[src/rtl/sap_mem_pkg.sv]
// rtl/sap_mem_pkg.sv - shared types and sizes for the SAP program/data store
package sap_mem_pkg;
    localparam int MEM_DEPTH = 16;
    localparam int MEM_AW    = 4;
    localparam int MEM_DW    = 8;

    typedef enum logic [1:0] {
        IDLE = 2'd0,
        LOAD = 2'd1,
        DONE = 2'd2
    } ld_state_t;
endpackage

[src/rtl/ram_16x8_loader.sv]
// rtl/ram_16x8_loader.sv - 16x8 store with streaming loader and run-mode write port
// Optional LOAD_CHECKSUM_EN adds the ld_sum port and its accumulator.
module ram_16x8_loader
    import sap_mem_pkg::*;
#(
    parameter int WIDTH    = MEM_DW,
    parameter int DEPTH    = MEM_DEPTH,
    parameter int LOAD_LEN = 16
) (
    input  logic                   clk,
    input  logic                   rst,
    input  logic                   prog_mode,
    input  logic                   ld_valid,
    input  logic [WIDTH-1:0]       ld_data,
    output logic                   ld_ready,
    output logic                   ld_done,
    input  logic                   wr_en,
    input  logic [MEM_AW-1:0]      wr_addr,
    input  logic [WIDTH-1:0]       wr_data,
`ifdef LOAD_CHECKSUM_EN
    output logic [WIDTH-1:0]       ld_sum,
`endif
    output logic [WIDTH*DEPTH-1:0] mem_flat
);
    localparam logic [MEM_AW-1:0] LAST = MEM_AW'(LOAD_LEN - 1);

    ld_state_t         state, next_state;
    logic [MEM_AW-1:0] ptr;
    logic [WIDTH-1:0]  mem [DEPTH];
    logic              ld_we, run_we, ptr_clr, entry;

    always_ff @(posedge clk) begin
        if (rst) state <= IDLE;
        else     state <= next_state;
    end

    // A handshake only counts while prog_mode is still held; an abort discards it.
    always_comb begin
        next_state = state;
        ld_we      = 1'b0;
        run_we     = 1'b0;
        ptr_clr    = 1'b0;
        entry      = 1'b0;
        case (state)
            IDLE: begin
                if (prog_mode) begin
                    next_state = LOAD;
                    ptr_clr    = 1'b1;
                    entry      = 1'b1;
                end else begin
                    run_we = wr_en;
                end
            end
            LOAD: begin
                if (!prog_mode) begin
                    next_state = IDLE;
                    ptr_clr    = 1'b1;
                end else if (ld_valid) begin
                    ld_we = 1'b1;
                    if (ptr == LAST) next_state = DONE;
                end
            end
            DONE: begin
                if (!prog_mode) begin
                    next_state = IDLE;
                    ptr_clr    = 1'b1;
                end
            end
            default: next_state = IDLE;
        endcase
    end

    assign ld_ready = (state == LOAD);
    assign ld_done  = (state == DONE);

    always_ff @(posedge clk) begin
        if (rst) begin
            ptr <= '0;
            for (int i = 0; i < DEPTH; i++) mem[i] <= '0;
        end else begin
            if (ld_we)       mem[ptr]     <= ld_data;
            else if (run_we) mem[wr_addr] <= wr_data;
            // ptr parks on the last slot once the session completes
            if (ptr_clr)                  ptr <= '0;
            else if (ld_we && ptr != LAST) ptr <= ptr + 1'b1;
        end
    end

`ifdef LOAD_CHECKSUM_EN
    always_ff @(posedge clk) begin
        if (rst || entry) ld_sum <= '0;
        else if (ld_we)   ld_sum <= ld_sum + ld_data;
    end
`endif

    for (genvar g = 0; g < DEPTH; g++) begin : g_flat
        assign mem_flat[WIDTH*g +: WIDTH] = mem[g];
    end
endmodule
[config.mk]
export PLATFORM = asap7
export DESIGN_NAME = ram_16x8_loader
export DESIGN_NICKNAME = d
export VERILOG_FILES = /design/src/rtl/sap_mem_pkg.sv /design/src/rtl/ram_16x8_loader.sv
export SDC_FILE = /design/constraint.sdc
export NUM_CORES = 1
export LEC_CHECK = 0
export ABC_AREA = 1
export BUFFER_PORTS_ARGS = -buffer_cell BUFx2_ASAP7_75t_R
export CORE_UTILIZATION = 51
export CORNER = BC
export DETAILED_ROUTE_END_ITERATION = 8
export HOLD_SLACK_MARGIN = 3.0
export PLACE_DENSITY = 0.79
export SYNTH_ARGS = -nofsm -noshare
export SYNTH_HDL_FRONTEND = slang
export SYNTH_SLANG_ARGS = --single-unit
export TNS_END_PERCENT = 50
[constraint.sdc]
# times in ps, capacitances in fF
create_clock -name clk -period 260 [get_ports clk]
set_clock_uncertainty 20 [all_clocks]
set_input_delay 26 -clock clk [delete_from_list [all_inputs] [get_ports clk]]
set_output_delay 26 -clock clk [all_outputs]
set_load 5 [all_outputs]
==> results of run 1 <==
-- final timing paths --
path                                         startpoint                 endpoint  cells past startpoint
worst min-delay path                         wr_addr[3]  mem[0][7]$_SDFFCE_PN0P_                      6
worst max register to register    state[1]$_SDFFE_PP0P_  mem[5][4]$_SDFFCE_PN0P_                      8
worst max-delay path              state[1]$_SDFFE_PP0P_  mem[5][4]$_SDFFCE_PN0P_                      8
worst min register to register  mem[6][5]$_SDFFCE_PN0P_  mem[6][5]$_SDFFCE_PN0P_                      1
-- layout make-up --
class                   instances  area (µm²)
multi-input cells             360       46.77
clock buffers                  25       4.287
flip-flops and latches        134       39.10
well taps                     100       2.916
clock inverters                 6      0.4957
repair buffers                210       17.32
inverters                     145       6.342
fillers                       970       67.93
-- metal layers --
| metal | track usage, % | vias to the layer above | routed length [µm] |
|---|---|---|---|
| M1 | - | 2562 | - |
| M2 | 20.73 | 3356 | 698 |
| M3 | 19.23 | 321 | 966 |
| M4 | 3.498 | 109 | 178 |
| M5 | 3.073 | 0 | 78 |
| M6 | 0 | 0 | 0 |
| M7 | 0 | - | 0 |
-- power groups by stage --
stage                     Sequential, W  Clock [W]  Combinational [W]
after global routing           0.000794   0.000796           0.000187
after global placement         0.000818          0           0.000171
after detailed placement       0.000818          0           0.000172
final                          0.000795   0.000768           0.000180
after floorplan                0.000818          0           0.000138
after CTS                      0.000795   0.000771           0.000177
-- cells by family (layout without fill, tap and decap cells) --
logic type / count (synthesis) / count (layout)
DFF: 134 / 134
buffers and inverters: 190 / 386
AOI/OAI and AO/OA: 170 / 170
and+or+nand+nor: 190 / 190
-- worst max-delay path: stages (launching register included) --
cell and delay [ps]:
DFFHQNx2 46, NAND2x2 16, NOR2x2 11, BUFx3 25, NAND3x1 15, NAND2x1 18
NAND3x1 31, OAI21x1 33, OAI21x1 16
-- repair_timing --
item	4_1_cts	5_1_grt
gates resized for setup	0	1
setup buffers	0	4
hold buffers	16	2
setup endpoints to repair	0	58
hold endpoints to repair	18	3
-- flip-flops by register name, indices dropped and copies added (netlist names) --
register	count
ptr	4
state	2
mem	128
-- placed cells by master, fill, tap and decap left out, drive strengths merged --
| master | count |
|---|---|
| AND2 | 4 |
| AND3 | 10 |
| AO21 | 12 |
| AOI21 | 4 |
| BUF | 235 |
| DFFHQN | 134 |
| INV | 151 |
| NAND2 | 19 |
| NAND3 | 138 |
| NOR2 | 17 |
| OA21 | 3 |
| OA211 | 1 |
| OAI21 | 150 |
| OR3 | 1 |
| OR4 | 1 |
-- per-stage QoR --
| stage | hold WS [ps] | total power, W | setup WS [ps] |
|---|---|---|---|
| floorplan | 14.09 | 0.0009554 | 0.2182 |
| global placement | 14.72 | 0.0009893 | 10.70 |
| detailed placement | 14.99 | 0.0009901 | 7.298 |
| CTS | 3.180 | 0.001742 | 6.225 |
| global route | 6.707 | 0.001777 | 0.1752 |
| finish | 7.448 | 0.001743 | 6.851 |
==> run_results.csv, run 1 <==
group,metric,value,unit
status,status,"finished clean",
yosys,synth_comb_area_leader,"simple AND/OR/NAND/NOR gates",
yosys,ys_ff_latch,134,
yosys,synth-warning-count,1,
routing,drtAntennaViolNets,0,
setup_path,crit_path_max_fanout,14,
setup_path,crit_required,288,ps
die,std_cell_rows,50,
yosys,synth_area_leaders,"DFFHQNx1 (40%), NAND3x1 (23%), OAI21x1 (18%)",
placed_design,place_hpwl,1.433,mm
power_and_ir_drop,power_switching,0.0004480,W
yosys,yosysSeqAreaShare,40.31,%
yosys,synthArstFlopShare,0,%
die,core,185.2,µm²
die,io_pins,155,
clocking,cts_tree,"built",
global_routing,grt_pass1_vias,6136,
power_and_ir_drop,p_int,0.001294,W
timing,max_freq,3.950,GHz
layout,diodes,0,
power_and_ir_drop,swShare,25.71,%
power_and_ir_drop,p_per_area,14860,nW/µm²
global_routing,grt_pass1_wl,3.010,mm
clocking,numCtsBuffers,17,
yosys,synthCells,684,
yosys,syn_area,96.93,µm²
power_and_ir_drop,vdd_drop_max,0.004700,V
yosys,synthSimpleGateAreaFrac,28.14,%
job,cap_violations,0,
routing,wl_per_cell,1.961,µm
yosys,synth_cell_types,21,
timing,tns,0,ps
placed_design,dp_cells,927,
clocking,cts_sinks,134,
placed_design,postPlaceCellArea,110.5,µm²
power_and_ir_drop,clkPwrFrac,44.1,%
clocking,worstSkewPairLatency,63,ps
placed_design,gp_congestion,0.5642,
power_and_ir_drop,p_seq_share,45.6,%
power_and_ir_drop,p_leak,74.54,nW
die,fp.dieW,15.79,µm
clocking,cts.htree.levels,4,
setup_path,worst-setup-path-type,"register to register",
setup_path,cp-end-kind,"register",
yosys,synth.most_common_cell,"OAI21x1",
yosys,synth-main-ff-cell,"DFFHQNx1",
yosys,avgSynthCellArea,0.1417,µm²
yosys,synth-xor-area-share,0,%
global_routing,overflow,0,
hold_path,hold_class,"input port to register",
layout,instances_no_fill,980,
routing,drtPass1Iterations,4,
yosys,synth_top_area_share,40.31,%
routing,via_count,6348,
layout,fin_util,63.32,%
yosys,syn_nets,709,
die,die_h,15.79,µm
die,dieArea,249.2,µm²
layout,fin_area,117.2,µm²
power_and_ir_drop,combPwrFrac,10.3,%
timing,min_period,253.1,ps
layout,nets,893,
yosys,ys_top_cells_by_count,"OAI21x1 (150), INVx1 (145), NAND3x1 (138)",
global_routing,grt_max_degree,27,
yosys,synthAdderAreaFrac,0,%
routing,drt_iter0_markers,177,
placed_design,io_buffers,154,
timing,maxSlewViolCount,0,
clocking,cts-root-buf,"BUFx4",
setup_path,critical_path_arrival,281,ps
routing,routed_wl,1.922,mm
layout,area_delta_synth_final,20.95,%
timing,timing.final.crit_share,97.36,%
timing,worst_slew_pin_slew,73.15,ps
die,initial_core_util,52.35,%
routing,routed_via_density,6.478,
clocking,clkTransAtPathRegs,11,ps
setup_path,r2r_setup_slack,7,ps
timing,maxSlewHeadroom,77.14,%
routing,drc,0,
timing,hold_viol_final,0,
clocking,clk_path_buf_depth,2,
global_routing,grt_usage,9.530,%
timing,rsz0062_at_grt,"yes",
setup_path,crit_path_start_kind,"register",
yosys,synth-compound-area-share,20.05,%
yosys,yosysTopAreaCell,"DFFHQNx1",
timing,setup_viol,0,
layout,drive_gt1_share,29.77,%
(Power assumes the default switching activity.)
==> run 2, diff against run 1 <==
--- a/config.mk
+++ b/config.mk
@@ -5,9 +5,8 @@
 export SDC_FILE = /design/constraint.sdc
 export NUM_CORES = 1
 export LEC_CHECK = 0
-export ABC_AREA = 1
 export BUFFER_PORTS_ARGS = -buffer_cell BUFx2_ASAP7_75t_R
-export CORE_UTILIZATION = 51
+export CORE_UTILIZATION = 52
 export CORNER = BC
 export DETAILED_ROUTE_END_ITERATION = 8
 export HOLD_SLACK_MARGIN = 3.0
==> run_results.csv, run 2 <==
group,metric,value,unit
placed_design,dp_cells,1056,
global_routing,grt_usage,11.08,%
die,io_pins,155,
clocking,cts-root-buf,"BUFx4",
clocking,clkTransAtPathRegs,13,ps
power_and_ir_drop,p_int,0.001488,W
yosys,synth_cell_types,33,
setup_path,critical_path_arrival,294,ps
power_and_ir_drop,p_leak,83.78,nW
setup_path,crit_top_cell,"BUFx6f",
timing,worst_slew_pin_slew,242.8,ps
yosys,ys_ff_latch,134,
power_and_ir_drop,power.total,0.001931,W
power_and_ir_drop,combPwrFrac,7.4,%
yosys,synth.most_common_cell,"INVx1",
clocking,clk_path_buf_depth,2,
placed_design,io_buffers,154,
layout,drive_gt1_share,37.76,%
routing,drt_iter0_markers,220,
global_routing,grt_pass1_wl,3.963,mm
yosys,synth_top_area_share,34.81,%
yosys,syn_nets,849,
power_and_ir_drop,p_seq_share,41.0,%
layout,nets,1029,
layout,instances_no_fill,1125,
global_routing,overflow,0,
layout,largest_registers,"mem x128, ptr x4, state x2",
clocking,cts_sinks,134,
power_and_ir_drop,swShare,22.92,%
die,fp.dieW,16.69,µm
timing,maxSlewHeadroom,24.12,%
yosys,ys_top_cells_by_count,"INVx1 (138), DFFHQNx1 (134), NOR2x1 (134)",
clocking,cts.htree.levels,4,
clocking,worstSkewPairLatency,62,ps
yosys,avgSynthCellArea,0.1362,µm²
yosys,yosysTopAreaCell,"DFFHQNx1",
setup_path,cp-end-kind,"register",
die,initial_core_util,52.61,%
power_and_ir_drop,vdd_drop_max,0.004665,V
placed_design,place_hpwl,1.774,mm
layout,fin_util,62.48,%
yosys,yosysSeqAreaShare,34.81,%
routing,routed_via_density,7.406,
setup_path,crit_slowest_cell,"DFFHQNx2",
layout,final_cell_mix,"BUFx2 (183), INVx1 (138), NOR2x1 (134), DFFHQNx1 (133), AO21x1 (112)",
setup_path,slowest_delay,48,ps
timing,max_freq,3.901,GHz
timing,timing.final.crit_share,98.60,%
layout,largest_reg_flops,128,
routing,drc,0,
timing,maxSlewViolCount,0,
timing,setup_viol,0,
job,cap_violations,0,
layout,diodes,0,
layout,mostFrequentLayoutCell,"BUFx2",
power_and_ir_drop,clkPwrFrac,51.6,%
setup_path,cp_cell_sequence,"AND5x1 -> BUFx6f -> AO32x1 -> BUFx6f -> OAI21x1 -> AO21x2",
routing,drtAntennaViolNets,0,
global_routing,grt_pass1_vias,7591,
layout,max_flop_register,"mem",
die,dieArea,278.6,µm²
timing,hold_viol_final,0,
routing,routed_wl,2.558,mm
layout,fin_area,133.3,µm²
routing,via_count,8332,
clocking,numCtsBuffers,17,
yosys,synthCells,824,
power_and_ir_drop,power_switching,0.0004425,W
routing,drtPass1Iterations,4,
setup_path,critPathBufInv,2,
power_and_ir_drop,p_per_area,14480,nW/µm²
yosys,syn_area,112.3,µm²
routing,wl_per_cell,2.274,µm
setup_path,crit_family,"compound AO/OA/AOI/OAI gates",
setup_path,worst-setup-path-type,"register to register",
yosys,synth-warning-count,1,
yosys,synthArstFlopShare,0,%
setup_path,crit_required,297,ps
hold_path,hold_class,"input port to register",
placed_design,postPlaceCellArea,123.8,µm²
timing,min_period,256.4,ps
status,status,"finished clean",
yosys,synth-main-ff-cell,"DFFHQNx1",
yosys,synth_area_leaders,"DFFHQNx1 (35%), OA221x2 (13%), AOI221x1 (12%)",
die,core,213.4,µm²
die,std_cell_rows,54,
clocking,cts_tree,"built",
setup_path,crit_path_max_fanout,36,
layout,area_delta_synth_final,18.77,%
global_routing,grt_max_degree,73,
placed_design,gp_congestion,0.5681,
setup_path,crit_path_start_kind,"register",
die,die_h,16.69,µm
-- run 2: changes by cell type in the layout (fill, tap and decap cells not counted), sizes merged, moves of 19 or more --
cell    before  now
AO21        12  136
BUF        235  254
NOR2        17  135
NAND3      138    1
OA221        0   64
OAI21      150    8
AOI221       0   64
-- run 2: layout make-up --
cell class | instances | area [µm²]
repair buffers | 227 | 17.89
flip-flops and latches | 134 | 39.09
multi-input cells | 483 | 60.58
clock buffers | 27 | 5.963
clock inverters | 5 | 0.4374
inverters | 141 | 6.211
fillers | 1045 | 80.04
well taps | 108 | 3.149
-- run 2: cell families after synthesis --
group / Yosys count / share of synthesized area [%]
AO/OA/AOI/OAI: 282 / 37.81
flip-flops: 134 / 34.81
buffers and inverters: 207 / 11.37
AND/OR/NAND/NOR: 200 / 15.87
XOR/XNOR: 1 / 0.1429
-- run 2: path summary, 6_finish.rpt --
kind	from	to	slack [ps]	cells after the start
worst max-delay path	state[1]$_SDFFE_PP0P_	mem[6][6]$_SDFFCE_PN0P_	4	6
worst min-delay path	ld_data[7]	mem[1][7]$_SDFFCE_PN0P_	4	5
worst max register to register	state[1]$_SDFFE_PP0P_	mem[6][6]$_SDFFCE_PN0P_	4	6
worst min register to register	ptr[3]$_SDFFE_PP0P_	ptr[3]$_SDFFE_PP0P_	28	1
-- run 2: worst register-to-register path, stage by stage (launching register included) --
cell	delay [ps]
DFFHQNx2	48
AND5x1	34
BUFx6f	21
AO32x1	24
BUFx6f	25
OAI21x1	52
AO21x2	27
-- run 2: per-stage QoR --
stage	setup TNS (ps)	hold slack, ps	setup slack [ps]
floorplan	0	6.129	20.90
global placement	0	26.40	9.402
detailed placement	0	26.40	6.744
CTS	0	3.235	1.384
global route	-3.517	4.383	-0.8742
finish	0	4.235	3.649
-- run 2: layer usage --
layer | global-route usage (%) | vias to the layer above | routed length (µm)
M6 | 0 | 0 | 0
M2 | 26.91 | 4437 | 1013
M1 | - | 3219 | -
M7 | 0 | - | 0
M3 | 20.34 | 571 | 1185
M5 | 2.951 | 0 | 81
M4 | 4.216 | 105 | 278
-- run 2: power groups by stage --
stage | Combinational [W] | Clock [W] | Sequential [W]
floorplan | 0.000104 | 0 | 0.000815
global placement | 0.000130 | 0 | 0.000816
detailed placement | 0.000131 | 0 | 0.000816
CTS | 0.000139 | 0.000999 | 0.000792
global route | 0.000148 | 0.00102 | 0.000791
finish | 0.000143 | 0.000996 | 0.000791
-- run 2: repair_timing --
item	CTS	global route
setup buffers	0	7
endpoints found under the setup margin	0	47
hold buffers	30	0
endpoints found under the hold margin	46	0
gates resized for setup	0	5
==> run 3, diff against run 2 <==
--- a/config.mk
+++ b/config.mk
@@ -6,6 +6,7 @@
 export NUM_CORES = 1
 export LEC_CHECK = 0
 export BUFFER_PORTS_ARGS = -buffer_cell BUFx2_ASAP7_75t_R
+export CORE_ASPECT_RATIO = 0.75
 export CORE_UTILIZATION = 52
 export CORNER = BC
 export DETAILED_ROUTE_END_ITERATION = 8
@@ -14,4 +15,4 @@
 export SYNTH_ARGS = -nofsm -noshare
 export SYNTH_HDL_FRONTEND = slang
 export SYNTH_SLANG_ARGS = --single-unit
-export TNS_END_PERCENT = 50
+export TNS_END_PERCENT = 30
==> run_results.csv, run 3 (synthesized netlist as in run 2, its figures left out) <==
group,metric,value,unit
status,status,"complete, but fails checks",
timing,setup_viol,0,
layout,largest_registers,"mem x128, ptr x4, state x2",
die,die_h,14.72,µm
clocking,cts_sinks,134,
layout,mostFrequentLayoutCell,"BUFx2",
layout,drive_gt1_share,36.41,%
routing,drtAntennaViolNets,0,
layout,fin_area,130.1,µm²
layout,nFillCells,1046,
setup_path,cp-end-kind,"register",
global_routing,overflow,0,
power_and_ir_drop,p_seq_share,45.7,%
setup_path,rr_startpoint,"state[0]$_SDFFE_PP0P_",
hold_path,whs_path_depth,4,
routing,drc,0,
timing,min_period,257.4,ps
hold_path,min_to,"mem[11][3]$_SDFFCE_PN0P_",
hold_path,worstHoldStart,"ld_data[3]",
power_and_ir_drop,swShare,23.20,%
timing,maxSlewViolCount,40,
placed_design,dp_cells,1041,
setup_path,critical_path_arrival,294,ps
power_and_ir_drop,p_leak,80.40,nW
timing,hold_viol_final,0,
power_and_ir_drop,combPwrFrac,8.0,%
power_and_ir_drop,power_switching,0.0004021,W
placed_design,gp_congestion,0.5864,
layout,max_flop_register,"mem",
routing,drt_iter0_markers,289,
layout,final_cell_mix,"BUFx2 (178), INVx1 (138), NOR2x1 (134), DFFHQNx1 (134), AO21x1 (112)",
power_and_ir_drop,p_per_area,13320,nW/µm²
timing,rsz0062_at_grt,"yes",
job,cap_violations,0,
clocking,cts_setup_buffers,0,
setup_path,reg2regPathDepth,6,
clocking,worstSkewPairLatency,62,ps
power_and_ir_drop,clkPwrFrac,46.2,%
setup_path,crit_path_max_fanout,36,
timing,max_freq,3.885,GHz
hold_path,hold_class,"input port to register",
die,fp.dieW,18.97,µm
routing,wl_per_cell,2.309,µm
setup_path,crit_path_start_kind,"register",
routing,via_count,8254,
setup_path,r2r_setup_slack,3,ps
global_routing,grt_max_degree,86,
die,io_pins,155,
placed_design,io_buffers,154,
global_routing,grt_pass1_wl,3.867,mm
placed_design,place_hpwl,1.838,mm
power_and_ir_drop,vdd_drop_max,0.004672,V
setup_path,worstReg2RegEnd,"mem[6][6]$_SDFFCE_PN0P_",
global_routing,grt_usage,10.96,%
clocking,clkTransAtPathRegs,11,ps
timing,maxSlewHeadroom,-15.16,%
clocking,cts-root-buf,"BUFx4",
power_and_ir_drop,p_int,0.001331,W
global_routing,grt_pass1_vias,7426,
layout,largest_reg_flops,128,
placed_design,postPlaceCellArea,123.6,µm²
die,std_cell_rows,46,
routing,routed_via_density,7.579,
clocking,cts_tree,"built",
setup_path,worst-setup-path-type,"register to register",
clocking,clk_path_buf_depth,2,
timing,worst_slew_pin_slew,368.5,ps
setup_path,crit_required,297,ps
layout,instances_no_fill,1089,
clocking,cts.htree.levels,4,
layout,diodes,0,
layout,area_delta_synth_final,15.90,%
clocking,numCtsBuffers,17,
layout,nets,1013,
die,core,209.9,µm²
die,initial_core_util,53.47,%
timing,timing.final.crit_share,98.99,%
routing,drtPass1Iterations,4,
die,dieArea,279.2,µm²
routing,routed_wl,2.514,mm
status,violations,"slew limit",
run 3: changes by cell type in the layout (fill, tap and decap cells not counted), moves of 2 or more:
cell | before | now
BUFx4f | 3 | 1
BUFx12 | 4 | 2
BUFx24 | 3 | 1
BUFx2 | 183 | 178
BUFx3 | 32 | 26
run 3: how the worst max path moves through the flow:
stage	cells after the start	start	end	slack, ps
2_1_floorplan	8	state[1]$_SDFFE_PP0P_	mem[2][6]$_SDFFCE_PN0P_	21
3_3_place_gp	7	prog_mode	mem[13][3]$_SDFFCE_PN0P_	6
3_5_place_dp	7	prog_mode	mem[14][5]$_SDFFCE_PN0P_	2
4_1_cts	5	state[1]$_SDFFE_PP0P_	mem[6][6]$_SDFFCE_PN0P_	4
5_1_grt	5	state[0]$_SDFFE_PP0P_	mem[8][7]$_SDFFCE_PN0P_	-3
6_report	6	state[0]$_SDFFE_PP0P_	mem[6][6]$_SDFFCE_PN0P_	3
run 3: area by class of cell:
class                      instances  area, µm²  area share (%)
inverter                         141      6.211           4.774
clock inverter                     2     0.1458          0.1121
clock buffer                      26      4.753           3.653
sequential                       134      39.07           30.03
timing repair buffer             211      16.64           12.79
multi-input combinational        483      60.59           46.58
tap                               92      2.683           2.062
run 3: worst max-delay path, stage by stage (launching register included):
cell and delay (ps):
DFFHQNx1 51, INVx2 15, AND5x1 39, AO32x1 23, BUFx6f 25, OAI21x1 33
AO21x2 27
run 3: per-layer routing:
layer	routed length [µm]	up-vias	track usage, %
M3	1085	626	19.55
M5	75	0	2.881
M2	1067	4344	27.80
M7	0	-	0
M1	-	3183	-
M4	286	101	3.357
M6	0	0	0
run 3: power groups by stage:
stage          clock (W)  sequential (W)  combinational [W]
2_1_floorplan          0        0.000815           0.000104
3_3_place_gp           0        0.000816           0.000131
3_5_place_dp           0        0.000816           0.000132
4_1_cts         0.000805        0.000793           0.000138
5_1_grt         0.000832        0.000792           0.000144
6_report        0.000802        0.000793           0.000139
run 3: metrics by stage:
| stage | total power [W] | setup TNS, ps | hold slack (ps) | setup slack (ps) | utilization (%) |
|---|---|---|---|---|---|
| 6_report | 0.001733 | 0 | 5.526 | 2.632 | 61.97 |
| 5_1_grt | 0.001767 | -10.54 | 3.400 | -2.610 | 61.97 |
| 4_1_cts | 0.001735 | 0 | 3.349 | 4.438 | 61.89 |
| 3_5_place_dp | 0.0009474 | 0 | 24.66 | 2.155 | 58.86 |
| 3_3_place_gp | 0.0009466 | 0 | 25.61 | 5.613 | 58.86 |
| 2_1_floorplan | 0.0009191 | 0 | 6.129 | 20.90 | - |
run 3: what timing repair did:
action,in CTS,in global routing
endpoints found under the hold margin,29,0
endpoints found under the setup margin,0,70
hold buffers,20,0
resized for setup,0,1
